[src/rtl/adder_16bit.sv]
// Registered WIDTH-bit adder with carry, signed-overflow and zero flags, one-cycle latency.
// Optional feature: define ADDER_SATURATE_EN to clamp R to the signed limit on overflow.
module adder_16bit #(
    parameter int unsigned WIDTH = 16
) (
    input  logic             clk,
    input  logic             rst_n,
    input  logic             in_valid,
    input  logic [WIDTH-1:0] A,
    input  logic [WIDTH-1:0] B,
    output logic [WIDTH-1:0] R,
    output logic             carry,
    output logic             ovf,
    output logic             zero,
    output logic             out_valid
);

    logic [WIDTH-1:0] r_q,     r_d;
    logic             carry_q, carry_d;
    logic             ovf_q,   ovf_d;
    logic             zero_q,  zero_d;
    logic             valid_q, valid_d;

    logic [WIDTH:0]   sum;
    logic             sum_ovf;
    logic [WIDTH-1:0] res;

    assign sum     = {1'b0, A} + {1'b0, B};
    assign sum_ovf = (A[WIDTH-1] == B[WIDTH-1]) && (sum[WIDTH-1] != A[WIDTH-1]);

`ifdef ADDER_SATURATE_EN
    // Overflow direction follows the operand sign: positive overflow clamps high, negative low.
    always_comb begin
        res = sum[WIDTH-1:0];
        if (sum_ovf) begin
            res = A[WIDTH-1] ? {1'b1, {(WIDTH-1){1'b0}}} : {1'b0, {(WIDTH-1){1'b1}}};
        end
    end
`else
    assign res = sum[WIDTH-1:0];
`endif

    always_comb begin
        r_d     = r_q;
        carry_d = carry_q;
        ovf_d   = ovf_q;
        zero_d  = zero_q;
        valid_d = 1'b0;
        if (in_valid) begin
            r_d     = res;
            carry_d = sum[WIDTH];
            ovf_d   = sum_ovf;
            zero_d  = (res == '0);
            valid_d = 1'b1;
        end
    end

    always_ff @(posedge clk) begin
        if (!rst_n) begin
            r_q     <= '0;
            carry_q <= 1'b0;
            ovf_q   <= 1'b0;
            zero_q  <= 1'b1;
            valid_q <= 1'b0;
        end else begin
            r_q     <= r_d;
            carry_q <= carry_d;
            ovf_q   <= ovf_d;
            zero_q  <= zero_d;
            valid_q <= valid_d;
        end
    end

    assign R         = r_q;
    assign carry     = carry_q;
    assign ovf       = ovf_q;
    assign zero      = zero_q;
    assign out_valid = valid_q;

endmodule

[config.mk]
export PLATFORM = asap7
export DESIGN_NAME = adder_16bit
export DESIGN_NICKNAME = d
export VERILOG_FILES = /design/src/rtl/adder_16bit.sv
export SDC_FILE = /design/constraint.sdc
export NUM_CORES = 1
export LEC_CHECK = 0
export BUFFER_PORTS_ARGS = -buffer_cell BUFx2_ASAP7_75t_R
export CAP_MARGIN = 5
export CORE_MARGIN = 2.5
export CORE_UTILIZATION = 58
export CORNER = TC
export DETAILED_ROUTE_END_ITERATION = 6
export GPL_TIMING_DRIVEN = 0
export HOLD_SLACK_MARGIN = 3.0
export PLACE_DENSITY = 0.87
export SYNTH_ARGS = -nofsm -noshare
export SYNTH_HDL_FRONTEND = slang
export SYNTH_SLANG_ARGS = --single-unit
[constraint.sdc]
# times in ps, capacitances in fF
create_clock -name clk -period 470 [get_ports clk]
set_input_delay 47 -clock clk [delete_from_list [all_inputs] [get_ports clk]]
set_output_delay 47 -clock clk [all_outputs]
set_load 3 [all_outputs]
==> results.ini, run 1 <==
[timing]
fmax_mhz = 3235
worst_slew_pin_slew_ps = 66.06
rsz0062_at_grt = false
fin_skew_ps = 0
report.final.hold_viol_count = 0
final-setup-viol-count = 0
slew_headroom_pct = 79.36
period_needed_ps = 309.2
maxSlewViolCount = 0
timing.hold.ws_ps = 34.26
fin_setup_tns_ps = 0
finalCritPeriodShare_pct = 65.78
setup_ws_ps = 160.8

[place]
dp_hpwl_um = 472.6
postPlaceCellArea_um2 = 30.98
portBuffers = 53
pre_cts_ws_ps = 105.7
gp_congestion = 0.4978

[critical_path]
path_max_fanout = 3
crit_type = input pin to flop
worstSetupStartpointType = input pin
required_ps = 506
cp_num_buf_inv = 1
timing.critical_path.mode_cell = AND5x1
path_delay_family = simple AND/OR/NAND/NOR gates
cp_slowest_cell = AND5x1
cp-end-kind = flop
arrival_ps = 345
crit_chain = BUFx2, AND2x2, FAx1, AOI21x1, OR2x2, XNOR2x2, AND5x1, AND4x1, AND5x1, AO31x2
cpPeakStageDelay_ps = 44

[status]
status = finished clean

[floorplan]
io_pins = 55
core-area_um2 = 40.91
die_area_um2 = 136.1
initial_core_util_pct = 63.01
rows = 23
fp.dieW_um = 11.67
die-height_um = 11.67

[clock_network]
numCtsBuffers = 3
cts_setup_buffers = 0
cts_hold_buf = 0
cts_sinks = 20
cts-root-buf = BUFx2
clk_pin_slew_worst_paths_ps = 36
cts_tree = built
ctsResizeCount = 0
clockBufferDepth = 2
clk_latency_ps = 46
h-tree-depth = 1

[yosys]
avgSynthCellArea_um2 = 0.1222
synth.distinct_cells = 33
syn-num-nets = 247
ys_seq_elements = 20
synthCells = 211
synth_area_leaders = DFFHQNx1 23%, OA211x2 9.0%, XOR2x2 8.7%
yosys.area.top_type_share_pct = 22.62
synth_seq_area_share_pct = 22.62
mappedNetlistArea_um2 = 25.78
yosysTopAreaCell = DFFHQNx1
ys_warn_count = 1

[pwr]
p_leak_nw = 23.44
pwr-share-comb_pct = 49.8
swShare_pct = 35.63
p_switching_w = 0.00005719
irDropWorstVdd_uv = 1942
clkPwrFrac_pct = 14.4
p_int_w = 0.0001033
power_frac_seq_pct = 35.8
power_density_nw_per_um2 = 5132

[flow_run]
drv_cap = 0

[detailed_routing]
drc = 0
drtIter0Drc = 30
dr.pass1.iters = 3
vias = 1898
wl_um = 519
wl_per_cell_um = 1.653
routed_via_density = 6.045
postRouteAntennaNets = 0

[layout]
drive_gt1_share_pct = 54.48
final_common_cell = BUFx2
fillers = 218
antenna_cells = 0
most-common-layout-cells = 61 x BUFx2, 32 x INVx1, 23 x NAND2x1, 20 x DFFHQNx1, 20 x OA211x2
fin_nets = 305
final_area_um2 = 31.27
syn_to_final_growth_pct = 21.33
finish.utilization_pct = 76.44

[hold_path]
min_path_type = input pin to flop

[global_routing]
grt_pass1_vias = 1826
overflow = 0
grt_max_degree = 13
grt_use_total_pct = 4.547
grt_pass1_wl_um = 821

[final timing paths]
| path | startpoint | endpoint | slack (ps) | cells after the start |
|---|---|---|---|---|
| min | B[15] | carry$_SDFFE_PN0P_ | 34 | 4 |
| max | A[0] | zero$_SDFFE_PN1P_ | 161 | 10 |
| max reg2reg | carry$_SDFFE_PN0P_ | carry$_SDFFE_PN0P_ | 331 | 3 |
| min reg2reg | ovf$_SDFFE_PN0P_ | ovf$_SDFFE_PN0P_ | 59 | 1 |
[worst min-delay path: stages]
cell,delay [ps]
BUFx2,19
NOR2x1,10
OR3x1,16
OAI21x1,9
[metrics by stage]
step | power, W | cells
2_1_floorplan | 0.0001206 | 211
3_3_place_gp | 0.0001391 | 310
3_5_place_dp | 0.0001400 | 310
4_1_cts | 0.0001614 | 314
5_1_grt | 0.0001663 | 314
6_report | 0.0001605 | 314
[cells by family after synthesis]
family,Yosys count,synth area share [%]
flops,20,22.62
fa+ha+maj,12,6.391
compound gates,51,24.66
xor+xnor,27,16.97
buf+inv,38,7.070
simple gates,63,22.29
[state kept, by name (all words and copies together) (netlist names)]
register,flops
R,16
carry,1
out_valid,1
ovf,1
zero,1
[area by class of cell]
cell class | count | area (um^2) | area share, %
clock buffer | 3 | 0.2187 | 0.6993
buffer | 5 | 0.3645 | 1.166
tap | 46 | 1.341 | 4.289
timing repair buffer | 53 | 3.864 | 12.35
inverter | 33 | 1.458 | 4.662
multi-input combinational | 153 | 18.12 | 57.95
sequential | 20 | 5.832 | 18.65
clock inverter | 1 | 0.07290 | 0.2331
[per-layer routing]
metal | global-route usage (%) | wire length, um | vias up
M1 | - | - | 821
M3 | 8.324 | 222 | 98
M4 | 2.087 | 58 | 28
M2 | 9.105 | 196 | 951
M5 | 2.819 | 42 | 0
M7 | 0 | 0 | -
M6 | 0 | 0 | 0
[synthesized netlist by cell type, drive strengths merged]
library cell,n
OAI21,2
NAND2,23
OA31,1
OA221,1
AND3,2
INV,33
AND4,3
NOR2,7
AOI21,5
AND2,13
XNOR2,12
OA211,20
MAJ,11
FA,1
BUF,5
AOI211,3
OA22,2
OAI22,1
OR5,1
DFFHQN,20
AO31,1
XOR2,15
OR2,5
AND5,3
OR3,5
AO211,1
NOR3,1
OA21,4
AO22,1
AO21,9
[power by group through the flow]
stage               Clock (W)  Combinational [W]  Sequential (W)
floorplan                   0          0.0000613       0.0000594
detailed placement          0          0.0000804       0.0000596
finish              0.0000232          0.0000799       0.0000575
CTS                 0.0000234          0.0000805       0.0000575
global placement            0          0.0000796       0.0000595
global route        0.0000250          0.0000837       0.0000577
(Power assumes the default switching activity.)
==> run 2, diff against run 1 <==
CORE_UTILIZATION = 54   (was 58)
PLACE_DENSITY = 0.82   (was 0.87)
clock period = 305 ps   (was 470 ps; I/O delays follow)
==> run 2 against run 1 <==
Critical path depth stayed put. Critical path type unchanged. Register-to-register slack got worse by 170 ps. Global-route usage is 0.24 points lower. Non-clock buffer count is the same. Highest routed layer unchanged.
==> results.ini, run 2 (synthesis results as in run 1) <==
[pwr]
p_switching_w = 0.00008841
pwr-share-comb_pct = 49.6
p_leak_nw = 23.45
power_density_nw_per_um2 = 7903
swShare_pct = 35.70
p_int_w = 0.0001592
clkPwrFrac_pct = 14.7
power_frac_seq_pct = 35.7
irDropWorstVdd_uv = 2000

[timing]
slew_headroom_pct = 81.49
period_needed_ps = 285.4
report.final.hold_viol_count = 0
fin_skew_ps = 0
final-setup-viol-count = 0
fmax_mhz = 3504
worst_slew_pin_slew_ps = 59.22
finalCritPeriodShare_pct = 93.57
rsz0062_at_grt = false
maxSlewViolCount = 0

[place]
portBuffers = 53
dp_hpwl_um = 471.4
gp_congestion = 0.4963
dp_cells = 312
postPlaceCellArea_um2 = 31.04

[critical_path]
arrival_ps = 321
path_max_fanout = 3
rrSetupSlack_ps = 166
worstSetupStartpointType = input pin
r2r_start = carry$_SDFFE_PN0P_
timing.rr.end = carry$_SDFFE_PN0P_
required_ps = 341
endpoint = zero$_SDFFE_PN1P_
crit_type = input pin to flop
cp-end-kind = flop
startpoint = A[0]
worstRegToRegCells = 3

[detailed_routing]
vias = 1915
routed_via_density = 6.060
wl_per_cell_um = 1.636
drtIter0Drc = 38
wl_um = 517
dr.pass1.iters = 3
drc = 0
postRouteAntennaNets = 0

[hold_path]
min_path_type = input pin to flop
hold_path_depth = 4

[floorplan]
fp.dieW_um = 11.91
die-height_um = 11.91
core-area_um2 = 44.44
rows = 24
die_area_um2 = 141.8
io_pins = 55
initial_core_util_pct = 58.00

[layout]
stdcell_count = 316
largest_reg_flops = 16
fillers = 250
fin_nets = 305
drive_gt1_share_pct = 54.48
antenna_cells = 0
most-common-layout-cells = 61 x BUFx2, 32 x INVx1, 23 x NAND2x1, 20 x DFFHQNx1, 20 x OA211x2
syn_to_final_growth_pct = 21.55
final_common_cell = BUFx2
final_area_um2 = 31.33

[clock_network]
cts_sinks = 20
numCtsBuffers = 3
cts_hold_buf = 0
cts-root-buf = BUFx2
clk_pin_slew_worst_paths_ps = 36
ctsResizeCount = 0
clockBufferDepth = 2
h-tree-depth = 1
cts_tree = built
clk_latency_ps = 47
cts_setup_buffers = 0

[global_routing]
grt_max_degree = 13
overflow = 0
grt_pass1_wl_um = 801
grt_use_total_pct = 4.303
grt_pass1_vias = 1793

[flow_run]
drv_cap = 0

[status]
status = finished clean

-- run 2: cell counts in the layout (fill, tap and decap cells not counted) --
Identical to the previous run, type by type.
-- run 2: worst min-delay path by stage --
stage	start	endpoint
6_report	B[15]	carry$_SDFFE_PN0P_
3_5_place_dp	ovf$_SDFFE_PN0P_	ovf$_SDFFE_PN0P_
3_3_place_gp	ovf$_SDFFE_PN0P_	ovf$_SDFFE_PN0P_
2_1_floorplan	rst_n	ovf$_SDFFE_PN0P_
4_1_cts	B[15]	carry$_SDFFE_PN0P_
5_1_grt	B[15]	carry$_SDFFE_PN0P_
-- run 2: worst max-delay path: stages --
cell     delay [ps]
BUFx2            18
AND2x2           23
FAx1             34
AOI21x1          19
OR2x2            26
XNOR2x2          31
AND5x1           42
AND4x1           33
AND5x1           40
AO31x2           22
-- run 2: final cells by class --
| cell class | instances | area (um^2) | area share, % |
|---|---|---|---|
| multi-input combinational | 153 | 18.12 | 57.84 |
| sequential | 20 | 5.832 | 18.61 |
| timing repair buffer | 53 | 3.864 | 12.33 |
| inverter | 33 | 1.458 | 4.653 |
| tap | 48 | 1.400 | 4.467 |
| buffer | 5 | 0.3645 | 1.163 |
| clock buffer | 3 | 0.2187 | 0.6980 |
| clock inverter | 1 | 0.07290 | 0.2327 |
-- run 2: metrics by stage --
stage | power [W] | TNS [ps] | utilization, % | hold WS, ps | setup WS [ps]
floorplan | 0.0001859 | 0 | - | 46.48 | 0.9547
global placement | 0.0002143 | -37.89 | 69.85 | 60.30 | -32.31
detailed placement | 0.0002155 | -47.13 | 69.85 | 59.80 | -35.56
CTS | 0.0002487 | 0 | 70.51 | 18.15 | 19.65
global route | 0.0002561 | 0 | 70.51 | 19.02 | 9.997
finish | 0.0002476 | 0 | 70.51 | 17.66 | 19.60
-- run 2: power by group through the flow --
stage          combinational (W)  sequential, W   clock, W
3_3_place_gp            0.000123      0.0000917          0
5_1_grt                 0.000129      0.0000888  0.0000385
6_report                0.000123      0.0000885  0.0000363
2_1_floorplan          0.0000944      0.0000915          0
4_1_cts                 0.000124      0.0000885  0.0000364
3_5_place_dp            0.000124      0.0000918          0
-- run 2: per-layer routing --
layer	GRT usage, %	routed length [um]	share of wire, %	vias up
M1	-	-	-	820
M3	8.162	218	42	98
M5	2.761	49	9.5	0
M4	1.928	55	11	33
M7	0	0	0	-
M2	8.232	193	37	964
M6	0	0	0	0
